`config.mk`:
```
export PLATFORM = asap7
export DESIGN_NAME = hidden_cpu_feeder_flat
export DESIGN_NICKNAME = d
export VERILOG_FILES = /design/src/rtl/hidden_cpu_feeder_pkg.sv /design/src/rtl/hidden_cpu_feeder_if.sv /design/src/rtl/hidden_cpu_clkgen.sv /design/src/rtl/hidden_cpu_feeder.sv /design/src/flat_wrapper.sv
export SDC_FILE = /design/constraint.sdc
export NUM_CORES = 1
export LEC_CHECK = 0
export BUFFER_PORTS_ARGS = -buffer_cell BUFx4_ASAP7_75t_R
export CAP_MARGIN = 40
export CORE_MARGIN = 1.5
export CORE_UTILIZATION = 60
export CORNER = TC
export CTS_CLUSTER_DIAMETER = 5
export DETAILED_ROUTE_END_ITERATION = 10
export MAX_ROUTING_LAYER = M5
export PLACE_DENSITY = 0.79
export SYNTH_ARGS = -nofsm -noshare
export SYNTH_HDL_FRONTEND = slang
export SYNTH_SLANG_ARGS = --single-unit
export TNS_END_PERCENT = 20
```
`constraint.sdc`:
```
# times in ps, capacitances in fF
create_clock -name clk -period 290 [get_ports clk]
set_input_delay 58 -clock clk [delete_from_list [all_inputs] [get_ports clk]]
set_output_delay 58 -clock clk [all_outputs]
set_load 5 [all_outputs]
```
`src/rtl/hidden_cpu_feeder_pkg.sv`:
```
// Shared types and constants for the tiny-CPU pin feeder.
package hidden_cpu_feeder_pkg;

  typedef enum logic [2:0] {
    S_IDLE, S_RSTLO, S_RSTHI, S_LOAD, S_CLKLO, S_CLKHI, S_CHECK, S_DONE
  } state_e;

  // CPU opcodes carried in prog_data[1:0]
  localparam logic [1:0] OP_ADD    = 2'b00;
  localparam logic [1:0] OP_SUB    = 2'b01;
  localparam logic [1:0] OP_BRANCH = 2'b10;
  localparam logic [1:0] OP_TOGGLE = 2'b11;

  // Bit positions on the CPU input pins
  localparam int CPU_CLK_BIT = 0;
  localparam int CPU_RST_BIT = 1;
  localparam int OP_LSB      = 2;

  localparam logic [7:0] PIN_CLK = 8'h01 << CPU_CLK_BIT;
  localparam logic [7:0] PIN_RST = 8'h01 << CPU_RST_BIT;

  function automatic logic [7:0] sat_inc8(logic [7:0] v);
    return (v == 8'hFF) ? v : v + 8'd1;
  endfunction

endpackage

```
`src/rtl/hidden_cpu_feeder_if.sv`:
```
// Host/CPU-pin bundle for hidden_cpu_feeder.
// HIDDENCPU_FEEDER_TRACE_EN adds the trace_valid/trace_data signals.
interface hidden_cpu_feeder_if #(parameter int DEPTH = 16);
  localparam int AW = $clog2(DEPTH);

  logic          prog_we;
  logic [AW-1:0] prog_addr;
  logic [5:0]    prog_data;
  logic [AW:0]   prog_len;
  logic [7:0]    step_limit;
  logic          start;
  logic [7:0]    cpu_in;
  logic [7:0]    cpu_out;
  logic          busy;
  logic          done;
  logic          err;
  logic [7:0]    last_out;
  logic [7:0]    steps;
`ifdef HIDDENCPU_FEEDER_TRACE_EN
  logic          trace_valid;
  logic [15:0]   trace_data;

  modport master (output prog_we, prog_addr, prog_data, prog_len, step_limit, start, cpu_out,
                  input  cpu_in, busy, done, err, last_out, steps, trace_valid, trace_data);
  modport slave  (input  prog_we, prog_addr, prog_data, prog_len, step_limit, start, cpu_out,
                  output cpu_in, busy, done, err, last_out, steps, trace_valid, trace_data);
`else
  modport master (output prog_we, prog_addr, prog_data, prog_len, step_limit, start, cpu_out,
                  input  cpu_in, busy, done, err, last_out, steps);
  modport slave  (input  prog_we, prog_addr, prog_data, prog_len, step_limit, start, cpu_out,
                  output cpu_in, busy, done, err, last_out, steps);
`endif
endinterface

```
`src/rtl/hidden_cpu_clkgen.sv`:
```
// Half-period phase counter: phase_done fires on the last clock of each
// HALF_PERIOD-long phase while en is high; the count restarts at 0 after
// every strobe or whenever en drops.
module hidden_cpu_clkgen #(
  parameter int HALF_PERIOD = 2
) (
  input  logic clk,
  input  logic rst,
  input  logic en,
  output logic phase_done
);
  localparam int CW = (HALF_PERIOD > 1) ? $clog2(HALF_PERIOD) : 1;
  localparam logic [CW-1:0] LAST = CW'(HALF_PERIOD - 1);

  logic [CW-1:0] cnt_q, cnt_d;

  assign phase_done = en && (cnt_q == LAST);

  // Advance within a phase, restart at phase boundaries or when idle
  always_comb begin
    cnt_d = cnt_q + CW'(1);
    if (!en || phase_done) cnt_d = '0;
  end

  // Counter register
  always_ff @(posedge clk) begin
    if (rst) cnt_q <= '0;
    else     cnt_q <= cnt_d;
  end
endmodule

```
`src/rtl/hidden_cpu_feeder.sv`:
```
// Host-side driver for the 8-pin tiny CPU: holds a small program, generates
// the CPU clock/reset pins, presents one instruction per CPU cycle and uses
// the CPU's output pins as the PC for the next fetch.
// Optional macro HIDDENCPU_FEEDER_TRACE_EN adds a per-cycle trace strobe.
module hidden_cpu_feeder
  import hidden_cpu_feeder_pkg::*;
#(
  parameter int DEPTH       = 16,
  parameter int HALF_PERIOD = 2,
  parameter int RST_CYCLES  = 2
) (
  input  logic               clk,
  input  logic               rst,
  hidden_cpu_feeder_if.slave bus
);
  localparam int AW = $clog2(DEPTH);
  localparam logic [AW:0] LEN_MAX = (AW+1)'(DEPTH);

  state_e      state_q, state_d;
  logic [7:0]  cpu_in_q, cpu_in_d;
  logic [7:0]  last_out_q, last_out_d;
  logic [7:0]  steps_q, steps_d;
  logic [7:0]  rcnt_q, rcnt_d;
  logic        busy_q, busy_d, done_q, done_d, err_q, err_d;
  logic [5:0]  mem_q [DEPTH];
  logic [AW:0] len_eff;
  logic        pc_bad;
  logic        phase_en, phase_done;

  hidden_cpu_clkgen #(.HALF_PERIOD(HALF_PERIOD)) u_clkgen (
    .clk        (clk),
    .rst        (rst),
    .en         (phase_en),
    .phase_done (phase_done)
  );

  // Only the timed pin phases run the half-period counter
  assign phase_en = state_q inside {S_RSTLO, S_RSTHI, S_CLKLO, S_CLKHI};
  // A length beyond the store size is treated as the full store
  assign len_eff  = (bus.prog_len > LEN_MAX) ? LEN_MAX : bus.prog_len;
  assign pc_bad   = {1'b0, bus.cpu_out} >= 9'(len_eff);

  // Program store: writable only while no run is in flight
  always_ff @(posedge clk) begin
    if (bus.prog_we && (state_q == S_IDLE || state_q == S_DONE))
      mem_q[bus.prog_addr] <= bus.prog_data;
  end

  // Run sequencer: reset pulses, then fetch/clock/check per CPU cycle
  always_comb begin
    state_d    = state_q;
    cpu_in_d   = cpu_in_q;
    last_out_d = last_out_q;
    steps_d    = steps_q;
    rcnt_d     = rcnt_q;
    busy_d     = busy_q;
    done_d     = done_q;
    err_d      = err_q;
    unique case (state_q)
      S_IDLE, S_DONE: begin
        if (bus.start) begin
          done_d   = 1'b0;
          err_d    = 1'b0;
          steps_d  = '0;
          busy_d   = 1'b1;
          rcnt_d   = '0;
          cpu_in_d = PIN_RST;
          state_d  = S_RSTLO;
        end
      end
      S_RSTLO: begin
        if (phase_done) begin
          cpu_in_d = PIN_RST | PIN_CLK;
          state_d  = S_RSTHI;
        end
      end
      S_RSTHI: begin
        if (phase_done) begin
          if (rcnt_q == 8'(RST_CYCLES - 1)) begin
            cpu_in_d = '0;
            state_d  = S_LOAD;
          end else begin
            rcnt_d   = rcnt_q + 8'd1;
            cpu_in_d = PIN_RST;
            state_d  = S_RSTLO;
          end
        end
      end
      S_LOAD: begin
        cpu_in_d = '0;
        if (pc_bad) begin
          err_d   = 1'b1;
          done_d  = 1'b1;
          busy_d  = 1'b0;
          state_d = S_DONE;
        end else begin
          cpu_in_d[7:OP_LSB] = mem_q[bus.cpu_out[AW-1:0]];
          state_d            = S_CLKLO;
        end
      end
      S_CLKLO: begin
        if (phase_done) begin
          cpu_in_d[CPU_CLK_BIT] = 1'b1;
          state_d               = S_CLKHI;
        end
      end
      S_CLKHI: begin
        if (phase_done) begin
          cpu_in_d[CPU_CLK_BIT] = 1'b0;
          last_out_d            = bus.cpu_out;
          steps_d               = sat_inc8(steps_q);
          state_d               = S_CHECK;
        end
      end
      S_CHECK: begin
        if (bus.step_limit != 8'd0 && steps_q == bus.step_limit) begin
          cpu_in_d = '0;
          busy_d   = 1'b0;
          done_d   = 1'b1;
          state_d  = S_DONE;
        end else begin
          state_d = S_LOAD;
        end
      end
      default: state_d = S_IDLE;
    endcase
  end

  // State and output registers
  always_ff @(posedge clk) begin
    if (rst) begin
      state_q    <= S_IDLE;
      cpu_in_q   <= '0;
      last_out_q <= '0;
      steps_q    <= '0;
      rcnt_q     <= '0;
      busy_q     <= 1'b0;
      done_q     <= 1'b0;
      err_q      <= 1'b0;
    end else begin
      state_q    <= state_d;
      cpu_in_q   <= cpu_in_d;
      last_out_q <= last_out_d;
      steps_q    <= steps_d;
      rcnt_q     <= rcnt_d;
      busy_q     <= busy_d;
      done_q     <= done_d;
      err_q      <= err_d;
    end
  end

  assign bus.cpu_in   = cpu_in_q;
  assign bus.busy     = busy_q;
  assign bus.done     = done_q;
  assign bus.err      = err_q;
  assign bus.last_out = last_out_q;
  assign bus.steps    = steps_q;

`ifdef HIDDENCPU_FEEDER_TRACE_EN
  logic trace_valid_q, trace_valid_d;

  // Strobe for the single CHECK clock of each CPU cycle
  always_comb begin
    trace_valid_d = (state_d == S_CHECK);
  end

  // Trace strobe register
  always_ff @(posedge clk) begin
    if (rst) trace_valid_q <= 1'b0;
    else     trace_valid_q <= trace_valid_d;
  end

  assign bus.trace_valid = trace_valid_q;
  assign bus.trace_data  = {steps_q, last_out_q};
`endif
endmodule

```
`src/flat_wrapper.sv`:
```
// flat-port wrapper written by rule: the top's interface ports become plain ports
module hidden_cpu_feeder_flat import hidden_cpu_feeder_pkg::*;
#(
  parameter int DEPTH       = 16,
  parameter int HALF_PERIOD = 2,
  parameter int RST_CYCLES  = 2
)
  (clk, rst, bus_prog_we, bus_prog_addr, bus_prog_data, bus_prog_len, bus_step_limit, bus_start, bus_cpu_out, bus_cpu_in, bus_busy, bus_done, bus_err, bus_last_out, bus_steps);
  hidden_cpu_feeder_if #(.DEPTH(DEPTH)) bus_i ();
  input  logic clk;
  input  logic rst;
  input wire logic [$bits(bus_i.prog_we)-1:0] bus_prog_we;
  input wire logic [$bits(bus_i.prog_addr)-1:0] bus_prog_addr;
  input wire logic [$bits(bus_i.prog_data)-1:0] bus_prog_data;
  input wire logic [$bits(bus_i.prog_len)-1:0] bus_prog_len;
  input wire logic [$bits(bus_i.step_limit)-1:0] bus_step_limit;
  input wire logic [$bits(bus_i.start)-1:0] bus_start;
  input wire logic [$bits(bus_i.cpu_out)-1:0] bus_cpu_out;
  output wire logic [$bits(bus_i.cpu_in)-1:0] bus_cpu_in;
  output wire logic [$bits(bus_i.busy)-1:0] bus_busy;
  output wire logic [$bits(bus_i.done)-1:0] bus_done;
  output wire logic [$bits(bus_i.err)-1:0] bus_err;
  output wire logic [$bits(bus_i.last_out)-1:0] bus_last_out;
  output wire logic [$bits(bus_i.steps)-1:0] bus_steps;
  assign bus_i.prog_we = bus_prog_we;
  assign bus_i.prog_addr = bus_prog_addr;
  assign bus_i.prog_data = bus_prog_data;
  assign bus_i.prog_len = bus_prog_len;
  assign bus_i.step_limit = bus_step_limit;
  assign bus_i.start = bus_start;
  assign bus_i.cpu_out = bus_cpu_out;
  assign bus_cpu_in = bus_i.cpu_in;
  assign bus_busy = bus_i.busy;
  assign bus_done = bus_i.done;
  assign bus_err = bus_i.err;
  assign bus_last_out = bus_i.last_out;
  assign bus_steps = bus_i.steps;
  hidden_cpu_feeder #(.DEPTH(DEPTH), .HALF_PERIOD(HALF_PERIOD), .RST_CYCLES(RST_CYCLES)) u_core (.clk(clk), .rst(rst), .bus(bus_i));
endmodule
```
`asap7_excerpts/config.mk`:
```
# Some lines of asap7/config.mk
# The design's config.mk overrides what is set with ?=.
export DONT_USE_CELLS          = *x1p*_ASAP7* *xp*_ASAP7*
export DONT_USE_CELLS          += SDF* ICG*
export IO_PLACER_H             ?= M4
export IO_PLACER_V             ?= M5
export MIN_ROUTING_LAYER       ?= M2
export MIN_CLK_ROUTING_LAYER   ?= M4
export MAX_ROUTING_LAYER       ?= M7
```
`asap7_excerpts/tech.lef`:
```
# Some lines of asap7/lef/asap7_tech_1x_201209.lef
LAYER M2
  TYPE ROUTING ;
  DIRECTION HORIZONTAL ;
  WIDTH 0.018 ;
  PITCH 0.045 0.036 ;
END M2
LAYER M3
  TYPE ROUTING ;
  DIRECTION VERTICAL ;
  PITCH 0.036 ;
  WIDTH 0.018 ;
END M3
LAYER M4
  TYPE ROUTING ;
  DIRECTION HORIZONTAL ;
  PITCH 0.048 ;
  WIDTH 0.024 ;
END M4
LAYER M5
  TYPE ROUTING ;
  DIRECTION VERTICAL ;
  PITCH 0.048 ;
  WIDTH 0.024 ;
END M5
LAYER M6
  TYPE ROUTING ;
  DIRECTION HORIZONTAL ;
  PITCH 0.064 ;
  WIDTH 0.032 ;
END M6
LAYER M7
  TYPE ROUTING ;
  DIRECTION VERTICAL ;
  PITCH 0.064 ;
  WIDTH 0.032 ;
  TYPE ROUTING ;
  DIRECTION VERTICAL ;
END M7
# Some lines of asap7/lef/asap7sc7p5t_28_R_1x_220121a.lef
SITE asap7sc7p5t
  CLASS CORE ;
  SIZE 0.054 BY 0.270 ;
END asap7sc7p5t
```
`asap7_excerpts/setRC.tcl`:
```
# Some lines of asap7/setRC.tcl
# Resistance in kohm and capacitance in fF, per um of wire. Final timing uses extracted values instead.
set_layer_rc -layer M2 -resistance 4.62311E-02 -capacitance 1.84542E-01
set_layer_rc -layer M3 -resistance 3.63251E-02 -capacitance 1.53955E-01
set_layer_rc -layer M4 -resistance 2.03083E-02 -capacitance 1.89434E-01
set_layer_rc -layer M5 -resistance 1.93005E-02 -capacitance 1.71593E-01
set_layer_rc -layer M6 -resistance 1.18619E-02 -capacitance 1.76146E-01
set_layer_rc -layer M7 -resistance 1.25311E-02 -capacitance 1.47030E-01
set_wire_rc -signal -resistance 3.23151E-02 -capacitance 1.73323E-01
set_wire_rc -clock -resistance 5.13971E-02 -capacitance 1.44549E-01
```
`asap7_excerpts/cells.lib`:
```
/* Parts of the Liberty data used for synthesis and timing (excerpt, values as in the source).
   Cells: for some kinds of gate, the type with the most total area after synthesis of the first
   run. Some cells of the worst setup path after layout of the first run are included. Delay tables
   are given for some arcs of that path, cut to the rows and columns near its slews and loads. Where
   several tables fit an arc's edges, the slowest sets its delay; tables that set no delay on this
   path are left out. Further tables are examples, with their first few index points only. All files
   have the units and conditions of the first. Other cells, attributes and tables are omitted. */
/* asap7/lib/NLDM/asap7sc7p5t_AO_RVT_TT_nldm_211120.lib.gz */
library (asap7sc7p5t_AO_RVT_TT_nldm_211120) {
  delay_model : table_lookup;
  capacitive_load_unit (1,ff);
  leakage_power_unit : "1pW";
  time_unit : "1ps";
  voltage_unit : "1V";
  input_threshold_pct_fall : 50;
  input_threshold_pct_rise : 50;
  nom_temperature : 25;
  nom_voltage : 0.7;
  output_threshold_pct_fall : 50;
  output_threshold_pct_rise : 50;
  slew_lower_threshold_pct_fall : 10;
  slew_lower_threshold_pct_rise : 10;
  slew_upper_threshold_pct_fall : 90;
  slew_upper_threshold_pct_rise : 90;
  operating_conditions (PVT_0P7V_25C) {
    process : 1;
    temperature : 25;
    voltage : 0.7;
  }
  lu_table_template (delay_template_7x7_x1) {
    variable_1 : input_net_transition;
    variable_2 : total_output_net_capacitance;
  }
  power_lut_template (power_template_7x7_x1) {
    variable_1 : input_transition_time;
    variable_2 : total_output_net_capacitance;
  }
  cell (AO21x1_ASAP7_75t_R) {
    area : 0.08748;
    leakage_power () {
      value : 121.333;
    }
    pin (Y) {
      direction : output;
      function : "(A1 * A2) + (B)";
      internal_power () {
        related_pin : "B";
        when : "(!A1 * !A2)";
        rise_power (power_template_7x7_x1) {
          index_1 ("5, 10");
          index_2 ("0.72, 1.44");
          values ( \
            "0.101072, 0.105126", \
            "0.096912, 0.100737" \
          );
        }
      }
    }
    pin (A1) {
      direction : input;
      capacitance : 0.556025;
    }
    pin (A2) {
      direction : input;
      capacitance : 0.57002;
    }
    pin (B) {
      direction : input;
      capacitance : 0.570737;
    }
  }
  cell (AOI22x1_ASAP7_75t_R) {
    area : 0.1458;
    pin (Y) {
      direction : output;
      function : "(!A1 * !B1) + (!A1 * !B2) + (!A2 * !B1) + (!A2 * !B2)";
      timing () {
        related_pin : "A1";
        timing_sense : negative_unate;
        timing_type : combinational;
        when : "(A2 * !B1 * B2)";
        cell_rise (delay_template_7x7_x1) {
          index_1 ("20, 40");
          index_2 ("2.88, 5.76");
          values ( \
            "25.3211, 36.3943", \
            "31.938, 43.2274" \
          );
        }
      }
    }
    pin (A1) {
      direction : input;
      capacitance : 1.07125;
    }
    pin (A2) {
      direction : input;
      capacitance : 1.20547;
    }
    pin (B1) {
      direction : input;
      capacitance : 0.977455;
    }
    pin (B2) {
      direction : input;
      capacitance : 1.12135;
    }
  }
}
/* asap7/lib/NLDM/asap7sc7p5t_INVBUF_RVT_TT_nldm_220122.lib.gz */
library (asap7sc7p5t_INVBUF_RVT_TT_nldm_211120) {
  lu_table_template (delay_template_7x7_x1) {
    variable_1 : input_net_transition;
    variable_2 : total_output_net_capacitance;
  }
  cell (BUFx6f_ASAP7_75t_R) {
    area : 0.1458;
    pin (Y) {
      direction : output;
      function : "A";
      timing () {
        related_pin : "A";
        timing_sense : positive_unate;
        timing_type : combinational;
        cell_fall (delay_template_7x7_x1) {
          index_1 ("20, 40, 80");
          index_2 ("5.76, 11.52");
          values ( \
            "23.4789, 27.2467", \
            "29.6023, 33.501", \
            "38.1133, 42.1747" \
          );
        }
      }
    }
    pin (A) {
      direction : input;
      capacitance : 1.20287;
    }
  }
}
/* asap7/lib/NLDM/asap7sc7p5t_OA_RVT_TT_nldm_211120.lib.gz */
library (asap7sc7p5t_OA_RVT_TT_nldm_211120) {
  lu_table_template (delay_template_7x7_x1) {
    variable_1 : input_net_transition;
    variable_2 : total_output_net_capacitance;
  }
  cell (OA211x2_ASAP7_75t_R) {
    area : 0.11664;
    leakage_power () {
      value : 158.446;
    }
    pin (Y) {
      direction : output;
      function : "(A1 * B * C) + (A2 * B * C)";
    }
    pin (A1) {
      direction : input;
      capacitance : 0.488092;
    }
    pin (A2) {
      direction : input;
      capacitance : 0.516908;
    }
    pin (B) {
      direction : input;
      capacitance : 0.393812;
    }
    pin (C) {
      direction : input;
      capacitance : 0.404454;
    }
  }
  cell (OA21x2_ASAP7_75t_R) {
    area : 0.10206;
    pin (Y) {
      direction : output;
      function : "(A1 * B) + (A2 * B)";
      timing () {
        related_pin : "A1";
        timing_sense : positive_unate;
        timing_type : combinational;
        cell_fall (delay_template_7x7_x1) {
          index_1 ("20, 40");
          index_2 ("1.44, 2.88, 5.76");
          values ( \
            "27.6404, 31.1131, 36.8611", \
            "32.2388, 35.7356, 41.5246" \
          );
        }
      }
    }
    pin (A1) {
      direction : input;
      capacitance : 0.554684;
    }
    pin (A2) {
      direction : input;
      capacitance : 0.584891;
    }
    pin (B) {
      direction : input;
      capacitance : 0.572654;
    }
  }
}
/* asap7/lib/NLDM/asap7sc7p5t_SEQ_RVT_TT_nldm_220123.lib */
library (asap7sc7p5t_SEQ_RVT_TT_nldm_220123) {
  power_lut_template (passive_power_template_7x1) {
    variable_1 : input_transition_time;
  }
  cell (DFFHQNx1_ASAP7_75t_R) {
    area : 0.2916;
    leakage_power () {
      value : 229.737;
    }
    pin (QN) {
      direction : output;
      function : "IQN";
    }
    pin (CLK) {
      direction : input;
      capacitance : 0.474736;
      internal_power () {
        when : "(!D * !QN)";
        fall_power (passive_power_template_7x1) {
          index_1 ("5, 10");
          values ( \
            "0.573837, 0.570405" \
          );
        }
      }
    }
    pin (D) {
      direction : input;
      capacitance : 0.558822;
    }
    ff (IQN,IQNN) {
      clocked_on : "CLK";
      next_state : "!D";
    }
  }
}
/* asap7/lib/NLDM/asap7sc7p5t_SIMPLE_RVT_TT_nldm_211120.lib.gz */
library (asap7sc7p5t_SIMPLE_RVT_TT_nldm_211120) {
  lu_table_template (delay_template_7x7_x1) {
    variable_1 : input_net_transition;
    variable_2 : total_output_net_capacitance;
  }
  cell (NOR2x1_ASAP7_75t_R) {
    area : 0.08748;
    leakage_power () {
      value : 82.0628;
    }
    pin (Y) {
      direction : output;
      function : "(!A * !B)";
      timing () {
        related_pin : "B";
        timing_sense : negative_unate;
        timing_type : combinational;
        cell_fall (delay_template_7x7_x1) {
          index_1 ("10, 20, 40");
          index_2 ("0.72, 1.44");
          values ( \
            "9.06089, 11.5417", \
            "11.6821, 14.8341", \
            "15.2783, 19.5744" \
          );
        }
      }
    }
    pin (A) {
      direction : input;
      capacitance : 1.00136;
    }
    pin (B) {
      direction : input;
      capacitance : 1.01718;
    }
  }
  cell (OR2x2_ASAP7_75t_R) {
    area : 0.08748;
    pin (Y) {
      direction : output;
      function : "(A) + (B)";
      timing () {
        related_pin : "B";
        timing_sense : positive_unate;
        timing_type : combinational;
        cell_fall (delay_template_7x7_x1) {
          index_1 ("10, 20");
          index_2 ("1.44, 2.88");
          values ( \
            "24.0987, 27.5225", \
            "27.3217, 30.7461" \
          );
        }
      }
    }
    pin (A) {
      direction : input;
      capacitance : 0.506717;
    }
    pin (B) {
      direction : input;
      capacitance : 0.520764;
    }
  }
}
```
-- Use of the excerpt's cells after synthesis of the first run
- instances and area (cell type ; count ; area of all instances (µm²)):
    DFFHQNx1 ; 135 ; 39.366
    AO21x1 ; 122 ; 10.673
    NOR2x1 ; 117 ; 10.235
    OA211x2 ; 50 ; 5.832
    OA21x2 ; 30 ; 3.062
    OR2x2 ; 18 ; 1.575
    BUFx6f ; 3 ; 0.437
    AOI22x1 ; 1 ; 0.146
    types not in the excerpt (32) ; 331 ; 28.591
    all cells ; 807 ; 99.917

-- Cell delays on the worst setup path of the routed design of the first run
With extracted wires. A load is pins plus wire; the timer also models wire resistance, so a delay can differ from the table's value at that load.
- path kind: reg-to-reg
- clock arrival at the launching flip-flop: 83.0 ps
- arcs (cell type ; pins ; edges ; input wire delay (ps) ; slew at the input (ps) ; fanout ; load (fF) ; arc delay (ps) ; output arrival (ps)):
    DFFHQNx1 ; CLK->QN ; rise->fall ; 0.0 ; 15.0 ; 5 ; 4.74 ; 70.2 ; 153.2
    BUFx6f ; A->Y ; fall->fall ; 0.3 ; 49.2 ; 8 ; 6.53 ; 31.9 ; 185.3
    OR2x2 ; B->Y ; fall->fall ; 0.3 ; 13.9 ; 1 ; 0.94 ; 24.2 ; 209.8
    AO21x1 ; A2->Y ; fall->fall ; 0.1 ; 10.1 ; 3 ; 2.28 ; 26.3 ; 236.2
    AOI22x1 ; A1->Y ; fall->rise ; 0.2 ; 20.7 ; 7 ; 5.44 ; 35.2 ; 271.5
    BUFx3 ; A->Y ; rise->rise ; 0.6 ; 57.7 ; 2 ; 1.34 ; 28.6 ; 300.6
    OA21x2 ; B->Y ; rise->rise ; 0.1 ; 10.2 ; 1 ; 1.24 ; 22.5 ; 323.2
    NOR2x1 ; B->Y ; rise->fall ; 0.1 ; 11.8 ; 1 ; 0.71 ; 9.5 ; 332.8
    OA21x2 ; A1->Y ; fall->fall ; 0.1 ; 20.9 ; 1 ; 0.67 ; 26.0 ; 358.9
- arrival: 358.9 ps
- data required time: 367.1 ps
- path slack: 8.2 ps

==> results.md, run 1 <==
- Status: complete, no violations
- Cell area after synthesis: 99.92 sq um
- HP Start: bus_prog_data[3]
- Finished Cell Area: 116.5 sq um
- Distinct cells, synth: 40
- Async SR Flop Fraction: 0%
- CTS Root Cell: BUFx4
- Layout area overhead: 16.62%
- Top cells by area, synth: DFFHQNx1 39%, AO21x1 11%, NOR2x1 10%
- Max Slew Vio Count: 0
- Syn_area_per_cell: 0.1238 sq um
- Proportion of layout cells with a drive suffix above 1: 32.55%
- Pwr Density: 23,410 nW/um^2
- DR WL M3: 997 microns
- Total grt overflow: 0
- Via density: 7.162
- Largest net degree at the start of global routing: 24
- Final net count: 916
- Detailed placement HPWL: 1.501 mm
- WP data required: 367 ps
- R2R depth: 8
- Final hold violations: 0
- Post-DR wirelength/cell: 2.041 microns
- Design Power: 0.002728 W
- Kind of critical path: register to register
- M4 wire len: 207 microns
- Final ANT Viol Nets: 0
- Rows: 47
- Relative slew slack: 52.87%
- GR Util All Layers: 12.86%
- Initial core utilization: 61.26%
- Dominant synthesized flop cell: DFFHQNx1
- Post-Syn Instances: 807
- Final setup viols: 0
- Reg2reg setup slack: 8 ps
- Max-Cap Viols: 0
- Wire length on M2: 773 microns
- First drt pass iteration count: 4
- Synth warnings: 1
- DR iter-0 viols: 199
- Placed Area: 108.6 sq um
- Fill count: 805
- Hold path cells: 2
- WHS Endpoint: u_core.mem_q[10][3]
- Clock tree buffer depth: 2
- Die Ht: 15.90 microns
- Port Buffers: 61
- Total CTS buffers: 17
- FF-to-FF Start: u_core.state_q[1]
- Post-route DRC violation count: 0
- Antenna fix cells: 0
- Reg2reg end: u_core.rcnt_q[1]
- Min-delay worst type: input port to register
- Critical Path AT: 359 ps
- Area fraction of the dominant cell type after synthesis: 39.40%
- Worst setup EP type: register
- Net Count, Synth: 842
- Worst-path fanout max: 8
- Commonest cells after routing, fill and taps aside: 135 x DFFHQNx1, 122 x AO21x1, 117 x NOR2x1
- Max IR drop VDD: 0.006812 V
- CTS Sinks: 135
- Global-route wire length before repair: 3.205 mm
- H-Tree Level Count: 4
- Clk slew on worst S/H paths: 17 ps
- CP Launch Type: register
- Core area: 163.1 sq um
- Seq cells post-synth: 135
- Fmax: 3548 MHz
- Tcrit/Tclk final: 97.18%
- Largest area contributor in the synthesized netlist: DFFHQNx1
- CTS tree: built
- Hold slack: 15.86 ps
- Sequential share of the synthesized area: 39.40%
- Drt total wl: 2.017 mm
- Placer Congestion: 0.6636
- Slew at the pin with the worst max-slew slack: 150.8 ps
- Unrepaired setup endpoints after global routing: true
- Later-pin clock latency in the skew report: 85 ps
- Final Skew: 6.068 ps
- Most common cell after layout, fill and taps aside: DFFHQNx1
- Vias: 7,076
- Leak Pwr: 104.7 nW
- Die Area: 252.9 sq um
- Vias in the first global route: 6,635
- Top Ports: 62
- Die width: 15.90 microns
- Min cycle time layout: 281.8 ps
-- critical path, cell delays in order (launching register included) --
cell,delay (ps)
DFFHQNx1,70
BUFx6f,32
OR2x2,24
AO21x1,26
AOI22x1,35
BUFx3,29
OA21x2,22
NOR2x1,10
OA21x2,26
-- power breakdown --
| group | switching [W] | internal [W] | leakage, nW |
|---|---|---|---|
| Clock | 0.000243 | 0.000488 | 10.7 |
| Sequential | 0.000174 | 0.000966 | 30.6 |
| Combinational | 0.000365 | 0.000491 | 63.4 |
-- repair_timing --
action,4_1_cts,5_1_grt
setup buffers,0,2
resized for setup,0,5
hold buffers,0,0
endpoints found under the hold margin,0,0
endpoints found under the setup margin,0,10
-- registers in the layout, indices dropped and copies added (netlist names) --
name,flops
u_core.mem_q,96
u_core.bus.cpu_in,8
u_core.bus.last_out,8
u_core.bus.steps,8
u_core.rcnt_q,8
u_core.state_q,3
u_core.bus.busy,1
u_core.bus.done,1
u_core.bus.err,1
u_core.u_clkgen.cnt_q,1
-- synthesized netlist by cell type, types with 2 or more instances --
master / number
OAI21x1: 6
AND4x1: 6
AO22x1: 3
BUFx4f: 5
OR3x1: 23
INVx2: 2
OR4x1: 15
AOI21x1: 7
DFFHQNx1: 135
AND2x2: 36
AND5x1: 2
OR2x2: 18
BUFx6f: 3
INVx1: 83
OA211x2: 50
AND3x4: 3
AND3x1: 16
AO21x1: 122
XOR2x2: 7
AO32x1: 4
NOR2x1: 117
AOI211x1: 7
BUFx2: 23
NAND2x1: 49
OAI22x1: 4
OA21x2: 30
BUFx3: 18
-- worst max path at each step --
stage | to | cells past startpoint | slack (ps) | start
final | u_core.rcnt_q[1] | 8 | 8 | u_core.state_q[1]
after global routing | u_core.mem_q[7][3] | 7 | -0.3 | u_core.state_q[0]
after CTS | u_core.state_q[1] | 7 | 2 | u_core.state_q[1]
after detailed placement | u_core.bus.cpu_in[6] | 8 | -0.1 | bus_cpu_out[2]
after global placement | u_core.bus.cpu_in[1] | 7 | 0.9 | bus_step_limit[1]
after floorplan | u_core.bus.steps[2] | 8 | 14 | u_core.u_clkgen.cnt_q
-- per-stage QoR --
| step | utilization [%] | setup slack (ps) | instances | setup TNS, ps |
|---|---|---|---|---|
| floorplan | - | 13.65 | 807 | 0 |
| global placement | 66.59 | 0.9207 | 954 | 0 |
| detailed placement | 66.59 | -0.1483 | 954 | -0.1483 |
| CTS | 71.17 | 2.470 | 986 | 0 |
| global route | 71.45 | -0.2711 | 988 | -0.2711 |
| finish | 71.45 | 8.189 | 988 | 0 |
-- final cells by class --
type,count,area [sq um],share of cell area [%]
inverters,85,3.747,3.216
multi-input cells,538,52.79,45.31
well taps,94,2.741,2.352
flip-flops and latches,135,39.37,33.78
repair buffers,104,10.41,8.934
clock inverters,5,0.9623,0.8258
clock buffers,27,6.503,5.581
-- per-layer routing --
layer / track usage (%) / share of wire, %
M7: - / 0
M6: - / 0
M5: 2.076 / 1.9
M4: 2.461 / 10
M3: 20.55 / 49
M2: 22.71 / 38
-- cell families after synthesis --
| family | synth area share (%) |
|---|---|
| xor+xnor | 1.124 |
| flops | 39.40 |
| simple gates | 26.89 |
| buf+inv | 8.026 |
| compound gates | 24.56 |
Note: power is estimated with default switching activity, not from simulation.
==> run 2: changes to the inputs <==
--- a/config.mk
+++ b/config.mk
@@ -8,12 +8,13 @@
 export BUFFER_PORTS_ARGS = -buffer_cell BUFx4_ASAP7_75t_R
 export CAP_MARGIN = 40
 export CORE_MARGIN = 1.5
-export CORE_UTILIZATION = 60
+export CORE_UTILIZATION = 61
 export CORNER = TC
+export CTS_BUF_LIST = BUFx4_ASAP7_75t_R BUFx8_ASAP7_75t_R
 export CTS_CLUSTER_DIAMETER = 5
 export DETAILED_ROUTE_END_ITERATION = 10
 export MAX_ROUTING_LAYER = M5
-export PLACE_DENSITY = 0.79
+export PLACE_DENSITY = 0.8
 export SYNTH_ARGS = -nofsm -noshare
 export SYNTH_HDL_FRONTEND = slang
 export SYNTH_SLANG_ARGS = --single-unit
==> run 2 against run 1 <==
Sequential cell count is the same. Maximum frequency decreased by 0.56%. Hold slack improved by 7.1 ps. Critical path depth is 1 lower. Die area down 1.3%. Routed wire length is 0.69% lower. Non-clock buffer count fell by 9. Design area down 3.5%. Clock skew is 1.3 ps lower.
==> results.md, run 2 (synthesized netlist as in run 1, its figures left out) <==
- Total grt overflow: 0
- Critical path's most frequent cell: AND3x1
- Top Ports: 62
- Die width: 15.80 microns
- DR WL M3: 987 microns
- Layout area overhead: 12.59%
- R2R depth: 7
- Wire length on M2: 777 microns
- WHS Endpoint: u_core.mem_q[10][3]
- Antenna fix cells: 0
- WP data required: 362 ps
- Unrepaired setup endpoints after global routing: true
- Placer Congestion: 0.6510
- Flop pwr share: 47.0%
- DR iter-0 viols: 140
- Most common cell after layout, fill and taps aside: DFFHQNx1
- CTS Sinks: 135
- Drt total wl: 2.003 mm
- Later-pin clock latency in the skew report: 79 ps
- Kind of critical path: register to register
- M4 wire len: 201 microns
- Net Sw Frac: 31.06%
- Port Buffers: 61
- Worst setup EP type: register
- Post-DR wirelength/cell: 2.052 microns
- Max-Cap Viols: 0
- H-Tree Level Count: 4
- Leak Pwr: 98.57 nW
- Core area: 158.3 sq um
- Setup ws final: 6.593 ps
- Clock tree buffer depth: 2
- Worst-path fanout max: 12
- Clock Power Share: 18.6%
- FF-to-FF Start: u_core.state_q[2]
- Largest net degree at the start of global routing: 24
- Rows: 46
- Via density: 7.259
- Min cycle time layout: 283.4 ps
- Post-route DRC violation count: 0
- Setup_tns: 0 ps
- Hold path cells: 2
- Fmax: 3528 MHz
- Min-delay worst type: input port to register
- Relative slew slack: 58.56%
- Critical Path AT: 355 ps
- Crit path max-delay family: simple AND/OR/NAND/NOR gates
- Buffers & Inverters on Critical Path: 1
- CP Launch Type: register
- Final net count: 907
- Max Slew Vio Count: 0
- Crit-path slowest cell: DFFHQNx1
- Final setup viols: 0
- Final Skew: 4.814 ps
- Total CTS buffers: 17
- Fill count: 840
- Tcrit/Tclk final: 97.73%
- Place WS: 0.03300 ps
- Detailed placement HPWL: 1.468 mm
- Design Power: 0.002420 W
- Commonest cells after routing, fill and taps aside: 135 x DFFHQNx1, 122 x AO21x1, 117 x NOR2x1
- Switching power of the nets: 0.0007517 W
- Proportion of layout cells with a drive suffix above 1: 31.67%
- Status: complete, no violations
- Pwr Density: 21,510 nW/um^2
- Final ANT Viol Nets: 0
- Die Area: 249.6 sq um
- P_int: 0.001668 W
- Clk slew on worst S/H paths: 18 ps
- Max reg flops: 96
- GR Util All Layers: 12.93%
- CP Cell Sequence: BUFx6f > AND3x1 > OA21x2 > AND3x1 > AND2x2 > NOR2x1 > AO21x1
- Reg with most FFs: u_core.mem_q
- Vias: 7,085
- Combinational share of power: 34.5%
- Slew at the pin with the worst max-slew slack: 132.6 ps
- First drt pass iteration count: 4
- Worst path max stage delay: 58 ps
- Multi-input logic area: 52.69 sq um
- Reg2reg end: u_core.mem_q[11][1]
- Die Ht: 15.80 microns
- CTS Root Cell: BUFx4
- Hold buffers post-CTS: 0
- Max IR drop VDD: 0.006910 V
- Reg2reg setup slack: 7 ps
- Vias in the first global route: 6,482
- HP Start: bus_prog_data[3]
- # placed instances: 944
- CTS tree: built
- Final hold violations: 0
- Final Non-Filler Cells: 976
- Global-route wire length before repair: 3.198 mm
- Hold slack: 23.00 ps
- Register area: 39.37 sq um
- Initial core utilization: 63.13%
[run 2: cell types whose count changed in the layout (fill, tap and decap cells not counted), moves of 2 or more]
cell and change:
BUFx10 -17, BUFx24 -6, BUFx3 -13, BUFx4f -2, BUFx6f +3, BUFx8 +18, CKINVDCx5p33 -2, INVx2 +4
INVx3 +2, INVx4 +3
[run 2: power by group through the flow]
| stage | registers, W | logic (W) | clock network (W) |
|---|---|---|---|
| floorplan | 0.00114 | 0.000732 | 0 |
| global placement | 0.00115 | 0.000814 | 0 |
| detailed placement | 0.00116 | 0.000824 | 0 |
| CTS | 0.00114 | 0.000830 | 0.000451 |
| global route | 0.00115 | 0.000875 | 0.000470 |
| finish | 0.00114 | 0.000834 | 0.000450 |
[run 2: metrics by stage]
stage / cell area, sq um / utilization [%]
2_1_floorplan: 99.92 / -
3_3_place_gp: 108.0 / 68.25
3_5_place_dp: 108.0 / 68.25
4_1_cts: 112.2 / 70.90
5_1_grt: 112.5 / 71.08
6_report: 112.5 / 71.08
[run 2: layer usage]
layer	GRT usage, %	vias up	part of all wire [%]
M1	-	2849	-
M3	20.20	448	49
M4	2.534	36	10
M5	2.065	0	1.8
M2	23.42	3752	39
M7	-	-	0
M6	-	0	0
[run 2: repair_timing]
action                     4_1_cts  5_1_grt
setup endpoints to repair        0       16
setup buffers                    0        1
resized for setup                0        3
[run 2: how the worst max path moves through the flow]
stage                                      from              endpoint  slack, ps  cells past startpoint
after global placement        bus_step_limit[1]  u_core.bus.cpu_in[1]       -0.3                      7
after global routing          u_core.state_q[2]    u_core.mem_q[1][3]         -2                      7
after CTS                     u_core.state_q[1]  u_core.bus.cpu_in[6]          6                      7
after detailed placement      bus_step_limit[1]  u_core.bus.cpu_in[1]       0.03                      7
final                         u_core.state_q[2]   u_core.mem_q[11][1]          7                      7
after floorplan           u_core.u_clkgen.cnt_q   u_core.bus.steps[2]         14                      8
[run 2: worst register-to-register path, delay by kind of cell, from the launching register on]
kind	cells	stage delay, ps
AOI/OAI and AO/OA	2	55
buffers and inverters	1	26
DFF	1	58
and+or+nand+nor	4	137
[run 2: final cells by class]
| type | instances | share of cell area [%] |
|---|---|---|
| multi-input cells | 538 | 46.84 |
| flip-flops and latches | 135 | 34.99 |
| repair buffers | 95 | 8.722 |
| inverters | 85 | 3.331 |
| clock buffers | 19 | 2.890 |
| well taps | 92 | 2.385 |
| clock inverters | 12 | 0.8424 |
